$ cat src/rtl/ddr2_burst_writer.sv
// ddr2_burst_writer: moves BURST_LEN-word blocks from the input FIFO into MIG port 0, one write command per burst.
// Define BURST_WR_ERR_CHECK_EN to build the sticky protocol error flag; otherwise err is tied low.
module ddr2_burst_writer #(
  parameter int          BURST_LEN  = 32,
  parameter logic [29:0] ADDR_LIMIT = 30'h0400_0000
) (
  input  logic        clk,
  input  logic        reset,
  input  logic        writes_en,
  input  logic        calib_done,
  output logic        ib_re,
  input  logic [31:0] ib_data,
  input  logic        ib_valid,
  input  logic [9:0]  ib_count,
  output logic        wr_en,
  output logic [31:0] wr_data,
  output logic [3:0]  wr_mask,
  input  logic        wr_full,
  input  logic        wr_empty,
  output logic        cmd_en,
  output logic [2:0]  cmd_instr,
  output logic [5:0]  cmd_bl,
  output logic [29:0] cmd_byte_addr,
  input  logic        cmd_full,
  output logic        busy,
  output logic [15:0] burst_cnt,
  output logic        err
);
  typedef enum logic [1:0] {IDLE, FILL, DRAIN, CMD} state_t;
  localparam logic [30:0] STEP = 31'(BURST_LEN * 4);
  localparam logic [6:0]  BL   = 7'(BURST_LEN);
  state_t      r_state;
  logic [6:0]  r_rd_cnt, r_wr_cnt;
  logic [29:0] r_addr, r_cmd_addr;
  logic [31:0] r_wr_data;
  logic [15:0] r_burst_cnt;
  logic        r_ib_re, r_wr_en, r_cmd_en;
  logic [30:0] w_next;
  logic        w_start, w_issue;
  assign w_next  = {1'b0, r_addr} + STEP;
  assign w_start = calib_done & writes_en & wr_empty & (ib_count >= 10'(BURST_LEN));
  // cmd_full is sampled one cycle ahead so cmd_en can be registered yet land in the first CMD cycle
  assign w_issue = !cmd_full && ((r_state == DRAIN && r_wr_cnt == BL) || (r_state == CMD && !r_cmd_en));
  always_ff @(posedge clk or posedge reset) begin
    if (reset) begin
      r_state     <= IDLE;
      r_rd_cnt    <= '0;
      r_wr_cnt    <= '0;
      r_addr      <= '0;
      r_cmd_addr  <= '0;
      r_wr_data   <= '0;
      r_burst_cnt <= '0;
      r_ib_re     <= 1'b0;
      r_wr_en     <= 1'b0;
      r_cmd_en    <= 1'b0;
    end else begin
      r_wr_en  <= 1'b0;
      r_cmd_en <= w_issue;
      if (w_issue) begin
        r_cmd_addr  <= r_addr;
        r_addr      <= (w_next >= {1'b0, ADDR_LIMIT}) ? '0 : w_next[29:0];
        r_burst_cnt <= r_burst_cnt + 16'd1;
      end
      if ((r_state == FILL || r_state == DRAIN) && ib_valid) begin
        r_wr_en   <= 1'b1;
        r_wr_data <= ib_data;
        r_wr_cnt  <= r_wr_cnt + 7'd1;
      end
      case (r_state)
        IDLE: if (w_start) begin
          r_state  <= FILL;
          r_ib_re  <= 1'b1;
          r_rd_cnt <= '0;
          r_wr_cnt <= '0;
        end
        FILL: begin
          r_rd_cnt <= r_rd_cnt + 7'd1;
          r_ib_re  <= (r_rd_cnt + 7'd1 < BL);
          if (r_rd_cnt + 7'd1 == BL) r_state <= DRAIN;
        end
        DRAIN: if (r_wr_cnt == BL) r_state <= CMD;
        CMD: if (r_cmd_en) r_state <= IDLE;
        default: r_state <= IDLE;
      endcase
    end
  end
`ifdef BURST_WR_ERR_CHECK_EN
  logic r_err;
  always_ff @(posedge clk or posedge reset) begin
    if (reset) r_err <= 1'b0;
    else if ((wr_full && r_wr_en) || (ib_valid && (r_state == IDLE || r_state == CMD))) r_err <= 1'b1;
  end
  assign err = r_err;
`else
  logic w_unused;
  assign w_unused = wr_full;
  assign err = 1'b0;
`endif
  assign ib_re         = r_ib_re;
  assign wr_en         = r_wr_en;
  assign wr_data       = r_wr_data;
  assign wr_mask       = 4'b0000;
  assign cmd_en        = r_cmd_en;
  assign cmd_instr     = 3'b000;
  assign cmd_bl        = 6'(BURST_LEN - 1);
  assign cmd_byte_addr = r_cmd_addr;
  assign busy          = (r_state != IDLE);
  assign burst_cnt     = r_burst_cnt;
endmodule

$ cat config.mk
export PLATFORM = ihp-sg13g2
export DESIGN_NAME = ddr2_burst_writer
export DESIGN_NICKNAME = d
export VERILOG_FILES = /design/src/rtl/ddr2_burst_writer.sv
export SDC_FILE = /design/constraint.sdc
export NUM_CORES = 1
export LEC_CHECK = 0
export BUFFER_PORTS_ARGS = -buffer_cell sg13g2_buf_4
export CAP_MARGIN = 20
export CORE_MARGIN = 20
export CORE_UTILIZATION = 35
export DETAILED_ROUTE_END_ITERATION = 16
export PLACE_DENSITY = 0.61
export SETUP_SLACK_MARGIN = 0.2
export SLEW_MARGIN = 20
export SYNTH_ARGS = -nofsm -noshare
export SYNTH_HDL_FRONTEND = slang
export SYNTH_SLANG_ARGS = --single-unit
$ cat constraint.sdc
create_clock -name clk -period 2.8 [get_ports clk]
set_clock_uncertainty 0.2 [all_clocks]
set_input_delay 0.14 -clock clk [delete_from_list [all_inputs] [get_ports clk]]
set_output_delay 0.14 -clock clk [all_outputs]
set_load 0.005 [all_outputs]
==> run_results.csv, run 1 <==
group,metric,value,unit
status,status,"finished with violations",
status,violations,"fanout limit",
timing,rsz0062_at_grt,"no",
routing,wl_per_cell,27.2,µm
setup_path,path_max_fanout,8,
clock_tree,path_clk_slew,0.03,ns
synthesis,syn_inst,379,
clock_tree,clock_latency,0.30,ns
routing,vias,3171,
setup_path,timing.rr.start,"r_wr_cnt[0]",
timing,setup_viol,0,
synthesis,ys_top_cells_by_area,"dfrbpq_1 61%, mux2_1 11%, xnor2_1 5.5%, nand3_1 2.4%, buf_1 2.3%",
timing,drv_slew,0,
setup_path,rr_worst_depth,7,
worst_hold_path,hp-class,"in -> reg",
setup_path,crit_end,"burst_cnt[14]",
finish,finalNetCount,612,
clock_tree,clock-sinks,105,
routing,routed_wl,15400,µm
timing,layout_min_cycle_time,1.74,ns
global_route,grt_pass1_wl,24300,µm
clock_tree,clock_path_buffers,2,
floorplan,die_h,195,µm
power_and_ir_drop,irDropWorstVdd,2.29,mV
routing,antenna_left,0,
synthesis,synth-xor-area-share,7.46,%
global_route,grt_max_degree,17,
timing,setup_tns,0,ns
power_and_ir_drop,power_density,325,nW/µm²
floorplan,core_area,23300,µm²
synthesis,synthFlopType,"dfrbpq_1",
setup_path,arrival,1.72,ns
global_route,track_usage,5.60,%
global_route,grt_pass1_vias,3574,
clock_tree,postCtsSetupRepairBufs,0,
synthesis,ys_warn_count,1,
global_route,use_metal2,12.1,%
synthesis,yosysTopAreaCell,"dfrbpq_1",
timing,finalHoldViolations,0,
global_route,grt.overflow.total,0,
clock_tree,cts_tree,"done",
finish,seqCellArea,5140,µm²
global_route,use_metal3,10.4,%
timing,fmax,574,MHz
setup_path,crit_required,2.78,ns
synthesis,synthSimpleGateAreaFrac,11.4,%
placed_design,port_buffers,114,
timing,period_share,62.2,%
synthesis,yosysSeqAreaShare,61.4,%
placed_design,place_inst,507,
routing,detail_route.iter0.violations,107,
setup_path,crit_start,"r_wr_cnt[0]",
floorplan,dieArea,37900,µm²
routing,via_per_inst,5.59,
clock_tree,htreeDepth,4,
clock_tree,root_buffer,"buf_8",
synthesis,synth.most_common_cell,"dfrbpq_1",
finish,syn_to_final_growth,36.1,%
global_route,antenna_found_initial,0,
global_route,grt_busiest_layer,"Metal2",
synthesis,synth_comb_area_leader,"multiplexers",
floorplan,die_w,195,µm
synthesis,synth.mux.area_fraction,11.5,%
finish,diodes,0,
power_and_ir_drop,p_leak,855,nW
synthesis,synth.avg_cell_area,22.1,µm²
setup_path,r2r_slack,1.06,ns
synthesis,ys_seq_elements,105,
finish,fill_cells,1224,
run,drv_cap,0,
clock_tree,cts_buffers,17,
placed_design,place_hpwl,11600,µm
synthesis,synth_common_cells,"105 x dfrbpq_1, 53 x mux2_1, 32 x xnor2_1",
timing,drv_fanout,1,
floorplan,io_pins,146,
floorplan,tap-cell-count,0,
floorplan,initial_utilization,35.9,%
placed_design,gp_congestion,0.583,
finish,multi_input_area,2720,µm²
setup_path,crit_type,"reg -> reg",
setup_path,worstSetupStartpointType,"flop",
floorplan,rows,40,
synthesis,synth_compound_area_share,2.14,%
timing,worst_pin_slew,0.336,ns
routing,route.detailed.drc,0,
finish,drive_above_1_share,24.2,%
timing,maxSlewHeadroom,86.6,%
synthesis,synth_top_area_share,61.4,%
setup_path,end_kind,"flop",
synthesis,synth_cell_types,32,
synthesis,netlist_area,8370,µm²
finish,stdcell_count,567,
routing,drtPass1Iterations,4,
setup_path,reg2reg_to,"burst_cnt[14]",
global_route,grtUsagemetal4,0,%
==> cells in the final DEF, fill, tap and decap left out, types with 11 or more instances in the layout <==
cell type | Yosys | routed
tielo | 1 | 20
nand4_1 | 11 | 11
inv_1 | 18 | 25
xor2_1 | 11 | 11
nand2_1 | 18 | 18
buf_1 | 27 | 27
buf_16 | 0 | 16
dlygate4sd3_1 | 0 | 36
buf_4 | 4 | 114
mux2_1 | 53 | 53
nand3_1 | 22 | 22
nor2_1 | 18 | 18
dfrbpq_1 | 105 | 105
xnor2_1 | 32 | 32
==> worst min-delay path by stage <==
stage	from	endpoint	slack (ns)	cells past startpoint
finish	calib_done	r_state[0]	0.03	6
CTS	calib_done	r_state[0]	0.01	6
global route	calib_done	r_state[0]	0.04	6
detailed placement	r_addr[25]	r_addr[25]	0.07	1
floorplan	r_addr[25]	r_addr[25]	0.06	1
global placement	r_addr[25]	r_addr[25]	0.07	1
==> worst max-delay path, stage by stage, from the launching register on <==
cell      delay [ns]
dfrbpq_1        0.22
nor3_2          0.16
nand4_1         0.14
a21oi_1         0.17
buf_1           0.24
buf_1           0.22
nand4_1         0.15
xnor2_1         0.13
==> where the power goes <==
part           switching, mW  total [mW]  internal (mW)
Sequential            0.0470        2.16           2.11
Combinational         0.0956       0.256          0.161
Clock                  0.427        1.29          0.863
Total                  0.569        3.71           3.14
==> layout make-up <==
type / count / area share, %
Tie cell: 25 / 1.59
Clock inverter: 7 / 0.334
Clock buffer: 17 / 6.58
Multi-Input combinational cell: 215 / 23.8
Timing Repair Buffer: 180 / 21.6
Sequential cell: 105 / 45.2
Inverter: 18 / 0.860
==> routing by layer <==
layer	wire length (µm)	up-vias	share of wire, %
Metal1	-	1693	-
Metal2	7300	1453	47
Metal3	8020	25	52
Metal4	107	0	0.69
Metal5	0	-	0
==> metrics by stage <==
step	area, µm²	power, mW	util, %	hold WS [ns]	worst slack [ns]
after CTS	11400	3.74	48.9	0.0111	0.991
after floorplan	8540	2.29	-	0.0559	0.447
after detailed placement	10000	2.40	43.0	0.0700	1.02
after global routing	11400	3.82	48.9	0.0396	0.891
final	11400	3.71	48.9	0.0259	1.06
after global placement	10000	2.39	43.0	0.0701	1.05
==> kinds of logic (layout without fill, tap and decap cells) <==
family | Yosys count | in the layout
muxes | 53 | 53
DFF | 105 | 105
and+or+nand+nor | 102 | 102
xor gates and xnor gates | 43 | 43
AOI/OAI and AO/OA | 17 | 17
other | 2 | 25
buffers and inverters | 57 | 222
==> repair_timing <==
action / in CTS / in global routing
resized for setup: 0 / 0
endpoints found under the hold margin: 38 / 0
hold buffers: 36 / 0
==> sequential cells by signal (all words and copies together) (netlist names) <==
register       flops
burst_cnt         16
cmd_byte_addr     19
cmd_en             1
ib_re              1
r_addr            19
r_rd_cnt           7
r_state            2
r_wr_cnt           7
wr_data           32
wr_en              1
No activity file was read; power rests on OpenSTA's default activity.
==> run 2, diff against run 1 <==
--- a/config.mk
+++ b/config.mk
@@ -5,12 +5,13 @@
 export SDC_FILE = /design/constraint.sdc
 export NUM_CORES = 1
 export LEC_CHECK = 0
+export ABC_AREA = 1
 export BUFFER_PORTS_ARGS = -buffer_cell sg13g2_buf_4
 export CAP_MARGIN = 20
 export CORE_MARGIN = 20
 export CORE_UTILIZATION = 35
 export DETAILED_ROUTE_END_ITERATION = 16
-export PLACE_DENSITY = 0.61
+export PLACE_DENSITY = 0.64
 export SETUP_SLACK_MARGIN = 0.2
 export SLEW_MARGIN = 20
 export SYNTH_ARGS = -nofsm -noshare
==> constraint.sdc (replaced) <==
create_clock -name clk -period 1.47 [get_ports clk]
set_clock_uncertainty 0.2 [all_clocks]
set_input_delay 0.0735 -clock clk [delete_from_list [all_inputs] [get_ports clk]]
set_output_delay 0.0735 -clock clk [all_outputs]
set_load 0.005 [all_outputs]
==> run_results.csv, run 2 <==
group,metric,value,unit
routing,via_per_inst,5.15,
synthesis,syn_inst,417,
synthesis,synth.most_common_cell,"dfrbpq_1",
placed_design,gp_congestion,0.552,
finish,layout_commonest_cell,"buf_4",
power_and_ir_drop,internal_power,9.07,mW
floorplan,rows,39,
setup_path,crit_required,1.45,ns
finish,finalNetCount,742,
synthesis,ys_seq_elements,105,
finish,finish.utilization,57.9,%
setup_path,end_kind,"flop",
worst_hold_path,hp-class,"in -> reg",
timing,setup_tns,-0.522,ns
finish,multi_input_area,2750,µm²
finish,final_cell_mix,"117 x buf_4, 92 x dfrbpq_1, 90 x buf_1",
finish,stdcell_count,705,
setup_path,worstSetupStartpointType,"flop",
timing,period_share,107,%
clock_tree,cts_tree,"done",
finish,largest_register_ffs,32,
run,drv_cap,0,
power_and_ir_drop,p_seq_share,48.4,%
global_route,grt_pass1_vias,3790,
status,violations,"hold timing, fanout limit, setup timing",
placed_design,port_buffers,114,
setup_path,path_max_fanout,3,
power_and_ir_drop,power_density,893,nW/µm²
floorplan,tap-cell-count,0,
clock_tree,cts_buffers,17,
setup_path,crit_buf_inv,9,
setup_path,crit_type,"reg -> reg",
global_route,antenna_found_initial,0,
timing,timing.final.ws_setup,-0.104,ns
setup_path,critical_path.max_stage_delay,0.19,ns
global_route,grt.overflow.total,0,
placed_design,place_inst,580,
setup_path,cp_top_family,"buffers and inverters",
routing,detail_route.iter0.violations,209,
finish,fill_cells,1075,
clock_tree,clock_path_buffers,2,
power_and_ir_drop,netSwitchingFraction,21.9,%
finish,seqCellArea,5170,µm²
floorplan,dieArea,37100,µm²
synthesis,synth_top_area_share,63.2,%
synthesis,ys_top_cells_by_area,"dfrbpq_1 63%, mux2_1 7.8%, a21oi_1 3.7%, nor2_1 3.3%, inv_1 3.1%",
synthesis,netlist_area,8140,µm²
clock_tree,htreeDepth,4,
clock_tree,path_clk_slew,0.03,ns
routing,wl_per_cell,25.6,µm
clock_tree,clock_latency,0.31,ns
timing,drv_slew,0,
setup_path,path_cells,"nand2_2, nor3_2, buf_1, buf_1, buf_1, buf_1, buf_1, buf_2, nand3_1, buf_1, buf_1, buf_2, xnor2_1",
timing,drv_fanout,1,
floorplan,initial_utilization,36.3,%
global_route,grt_max_degree,17,
power_and_ir_drop,clkPwrFrac,22.1,%
clock_tree,clock-sinks,105,
clock_tree,ctsHoldBuffers,36,
power_and_ir_drop,irDropWorstVdd,11.2,mV
synthesis,synth.avg_cell_area,19.5,µm²
synthesis,yosysSeqAreaShare,63.2,%
synthesis,synth_common_cells,"105 x dfrbpq_1, 46 x inv_1, 37 x nor2_1",
synthesis,synthFlopType,"dfrbpq_1",
finish,diodes,0,
clock_tree,root_buffer,"buf_8",
timing,worst_pin_slew,0.235,ns
setup_path,critical_path.slowest_cell,"dfrbpq_2",
timing,setup_viol,11,
floorplan,die_w,193,µm
status,status,"finished with violations",
synthesis,yosysTopAreaCell,"dfrbpq_1",
setup_path,path_common_cell,"buf_1",
routing,antenna_left,0,
floorplan,io_pins,146,
routing,route.detailed.drc,0,
global_route,grt_pass1_wl,26800,µm
power_and_ir_drop,combPwrFrac,29.5,%
power_and_ir_drop,p_sw,2.54,mW
setup_path,arrival,1.56,ns
synthesis,synth_cell_types,27,
timing,maxSlewHeadroom,90.6,%
timing,hold_slack,-0.0514,ns
timing,finalHoldViolations,3,
timing,fmax,635,MHz
power_and_ir_drop,p_leak,732,nW
floorplan,die_h,193,µm
finish,syn_to_final_growth,59.7,%
global_route,track_usage,6.47,%
finish,drive_above_1_share,37.4,%
routing,vias,3630,
placed_design,place_hpwl,12600,µm
timing,layout_min_cycle_time,1.57,ns
synthesis,ys_warn_count,1,
timing,rsz0062_at_grt,"yes",
routing,drtPass1Iterations,4,
routing,routed_wl,18100,µm
floorplan,core_area,22400,µm²
## run 2: worst paths after layout
kind	endpoint	slack, ns	from	cells after the start
hold / removal	r_rd_cnt[5]	-0.05	calib_done	5
max in group asynchronous	cmd_byte_addr[15]	0.39	reset	5
setup / recovery	r_addr[12]	-0.10	r_addr[8]	13
hold reg to reg	r_addr[12]	0.09	r_addr[12]	1
setup reg to reg	r_addr[12]	-0.10	r_addr[8]	13
min in group asynchronous	wr_data[15]	0.32	reset	4
## run 2: per-layer routing
layer,vias to the layer above,track usage (%),routed length [µm]
Metal5,-,0,0
Metal4,0,0,139
Metal3,32,9.88,7900
Metal2,1624,16.8,10000
Metal1,1974,-,-
## run 2: power groups by stage
stage          registers, mW  clock network, mW  logic [mW]
2_1_floorplan           5.58                  0        1.18
3_3_place_gp            5.60                  0        2.53
3_5_place_dp            5.62                  0        2.57
4_1_cts                 5.60               2.60        3.15
5_1_grt                 5.70               2.72        3.71
6_report                5.62               2.56        3.43
## run 2: through the flow
stage               power, mW  hold WS [ns]  instance area [µm²]  worst slack, ns
global placement         8.12        0.0695                10300          0.00787
finish                   11.6       -0.0514                13000           -0.104
detailed placement       8.19        0.0689                10300          -0.0654
CTS                      11.4        0.0889                12600          0.00438
global route             12.1       -0.0393                13000           -0.235
floorplan                6.76       0.00272                 8400           0.0870
## run 2: kinds of logic (layout without fill, tap and decap cells)
logic type | Yosys count | in the layout | synth area share (%)
simple gates | 127 | 127 | 13.7
flops | 105 | 105 | 63.2
buf+inv | 81 | 346 | 6.24
compound gates | 47 | 47 | 5.37
mux | 35 | 35 | 7.80
xor+xnor | 20 | 20 | 3.57
other cells | 2 | 25 | 0.178
## run 2: area by class of cell
cell class,count,area share (%)
multi-input cells,229,21.2
inverters,48,2.43
flip-flops and latches,105,39.8
clock inverters,7,0.293
clock buffers,25,6.21
repair buffers,266,28.7
tie cells,25,1.40
## run 2: worst reg2reg max path, stage delays in order (launching register included)
cell	delay (ns)
dfrbpq_2	0.19
nand2_2	0.05
nor3_2	0.10
buf_1	0.09
buf_1	0.07
buf_1	0.07
buf_1	0.07
buf_1	0.07
buf_2	0.08
nand3_1	0.14
buf_1	0.11
buf_1	0.06
buf_2	0.07
xnor2_1	0.08
## run 2: what timing repair did
action	CTS	global route
pin swaps	22	24
resized for setup	78	47
setup buffers	39	19
endpoints found under the hold margin	71	3
endpoints found under the setup margin	89	90
==> run 3, diff against run 2 <==
--- a/config.mk
+++ b/config.mk
@@ -8,10 +8,10 @@
 export ABC_AREA = 1
 export BUFFER_PORTS_ARGS = -buffer_cell sg13g2_buf_4
 export CAP_MARGIN = 20
-export CORE_MARGIN = 20
-export CORE_UTILIZATION = 35
+export CORE_MARGIN = 24
+export CORE_UTILIZATION = 30
 export DETAILED_ROUTE_END_ITERATION = 16
-export PLACE_DENSITY = 0.64
+export PLACE_DENSITY = 0.57
 export SETUP_SLACK_MARGIN = 0.2
 export SLEW_MARGIN = 20
 export SYNTH_ARGS = -nofsm -noshare
==> run_results.csv, run 3 (synthesis results as in run 2) <==
group,metric,value,unit
floorplan,dieArea,45300,µm²
status,violations,"fanout limit, setup timing",
timing,setup_tns,-0.357,ns
setup_path,r2r_slack,-0.06,ns
placed_design,placedInstanceArea,10300,µm²
timing,timing.final.ws_setup,-0.0559,ns
placed_design,place_hpwl,13700,µm
placed_design,port_buffers,114,
floorplan,core_area,26100,µm²
placed_design,gp_congestion,0.583,
clock_tree,cts_tree,"done",
finish,layout_commonest_cell,"buf_4",
global_route,grt_pass1_wl,27700,µm
clock_tree,path_clk_slew,0.03,ns
finish,finish.utilization,49.8,%
routing,antenna_left,0,
finish,diodes,0,
timing,worst_pin_slew,0.248,ns
power_and_ir_drop,irDropWorstVdd,10.8,mV
floorplan,die_w,213,µm
routing,routed_wl,18700,µm
status,status,"finished with violations",
global_route,grt_pass1_vias,3875,
floorplan,tap-cell-count,0,
routing,metal2_length,10400,µm
finish,stdcell_count,702,
timing,rsz0062_at_grt,"yes",
worst_hold_path,hp-start,"ib_count[8]",
power_and_ir_drop,power_density,895,nW/µm²
finish,final_area,13000,µm²
setup_path,worstSetupStartpointType,"flop",
routing,wl_metal3,8130,µm
worst_hold_path,hp-class,"in -> reg",
routing,drtPass1Iterations,4,
timing,drv_fanout,1,
clock_tree,cts_buffers,17,
setup_path,rr_worst_depth,13,
finish,syn_to_final_growth,59.8,%
setup_path,timing.rr.start,"r_wr_cnt[6]",
routing,wl_per_cell,26.6,µm
global_route,grt_max_degree,17,
routing,detail_route.iter0.violations,143,
setup_path,crit_type,"reg -> reg",
finish,fill_cells,1425,
worst_hold_path,worstHoldEndpoint,"r_rd_cnt[5]",
floorplan,initial_utilization,31.1,%
floorplan,rows,42,
finish,largest_register_ffs,32,
routing,via_per_inst,5.20,
setup_path,end_kind,"flop",
floorplan,die_h,213,µm
finish,finalNetCount,739,
worst_hold_path,hold_depth,8,
clock_tree,clock_path_buffers,2,
setup_path,crit_required,1.46,ns
finish,final_cell_mix,"116 x buf_4, 92 x dfrbpq_1, 81 x buf_1",
setup_path,arrival,1.51,ns
setup_path,reg2reg_to,"r_addr[9]",
clock_tree,clock-sinks,105,
timing,fmax,655,MHz
power_and_ir_drop,p_leak,953,nW
placed_design,place_inst,579,
setup_path,path_max_fanout,3,
timing,period_share,104,%
timing,finalHoldViolations,0,
clock_tree,root_buffer,"buf_8",
timing,drv_slew,0,
timing,hold_slack,0.0857,ns
timing,layout_min_cycle_time,1.53,ns
clock_tree,clock_latency,0.30,ns
routing,route.detailed.drc,0,
routing,vias,3653,
global_route,grt.overflow.total,0,
timing,maxSlewHeadroom,90.1,%
finish,drive_above_1_share,37.0,%
timing,setup_viol,16,
clock_tree,htreeDepth,4,
run,drv_cap,0,
global_route,antenna_found_initial,0,
global_route,track_usage,5.51,%
floorplan,io_pins,146,
routing,metal4_length,115,µm
==> run 3: cell types whose count changed in the layout (fill, tap and decap cells not counted), sizes merged <==
cell         previous run  this run
buf                   256       250
dlygate4sd2             0         2
dlygate4sd3            35        36
==> run 3: metrics by stage <==
step                power (mW)  worst slack [ns]
floorplan                 6.76            0.0870
global placement          8.18          -0.00756
detailed placement        8.23           -0.0433
CTS                       11.2          -0.00561
global route              12.2            -0.206
finish                    11.6           -0.0559
==> run 3: per-layer routing <==
metal | track usage [%] | share of wire, %
Metal5 | 0 | 0.038
Metal4 | 0 | 0.62
Metal3 | 8.95 | 44
Metal2 | 13.6 | 56
==> run 3: worst max-delay path by stage <==
stage / from / to / slack (ns) / depth (start not counted)
2_1_floorplan: r_addr[8] / r_addr[23] / 0.09 / 11
3_3_place_gp: r_wr_cnt[6] / r_addr[15] / -0.008 / 10
3_5_place_dp: r_state[1] / cmd_byte_addr[19] / -0.04 / 9
4_1_cts: r_wr_cnt[6] / r_addr[23] / -0.006 / 11
5_1_grt: r_addr[11] / r_addr[24] / -0.21 / 11
6_report: r_wr_cnt[6] / r_addr[9] / -0.06 / 13
==> run 3: where the power goes <==
group / switching, mW / internal [mW]
clock network: 0.843 / 1.71
registers: 0.374 / 5.23
logic: 1.30 / 2.19
==> run 3: final cells by class <==
type | count | area (µm²) | area share, %
Inverter | 48 | 318 | 2.44
Sequential cell | 105 | 5170 | 39.7
Clock buffer | 25 | 807 | 6.20
Multi-Input combinational cell | 229 | 2710 | 20.8
Clock inverter | 7 | 38.1 | 0.293
Tie cell | 25 | 181 | 1.39
Timing Repair Buffer | 263 | 3790 | 29.1
==> run 3: worst max-delay path: stages, from the launching register on <==
cell	delay, ns
dfrbpq_1	0.17
inv_2	0.03
nand2_2	0.05
nor3_2	0.08
nand3_1	0.11
a21oi_2	0.13
buf_2	0.11
buf_8	0.07
buf_2	0.07
buf_8	0.07
nand2_2	0.05
buf_2	0.09
o21ai_1	0.08
nor2b_1	0.10
==> run 3: repair_timing <==
action | 4_1_cts | 5_1_grt
setup buffers | 24 | 29
hold endpoints to repair | 73 | 0
resized for setup | 55 | 74
hold buffers | 38 | 0
gates cloned | 0 | 0
endpoints found under the setup margin | 88 | 82
pin swaps | 15 | 18
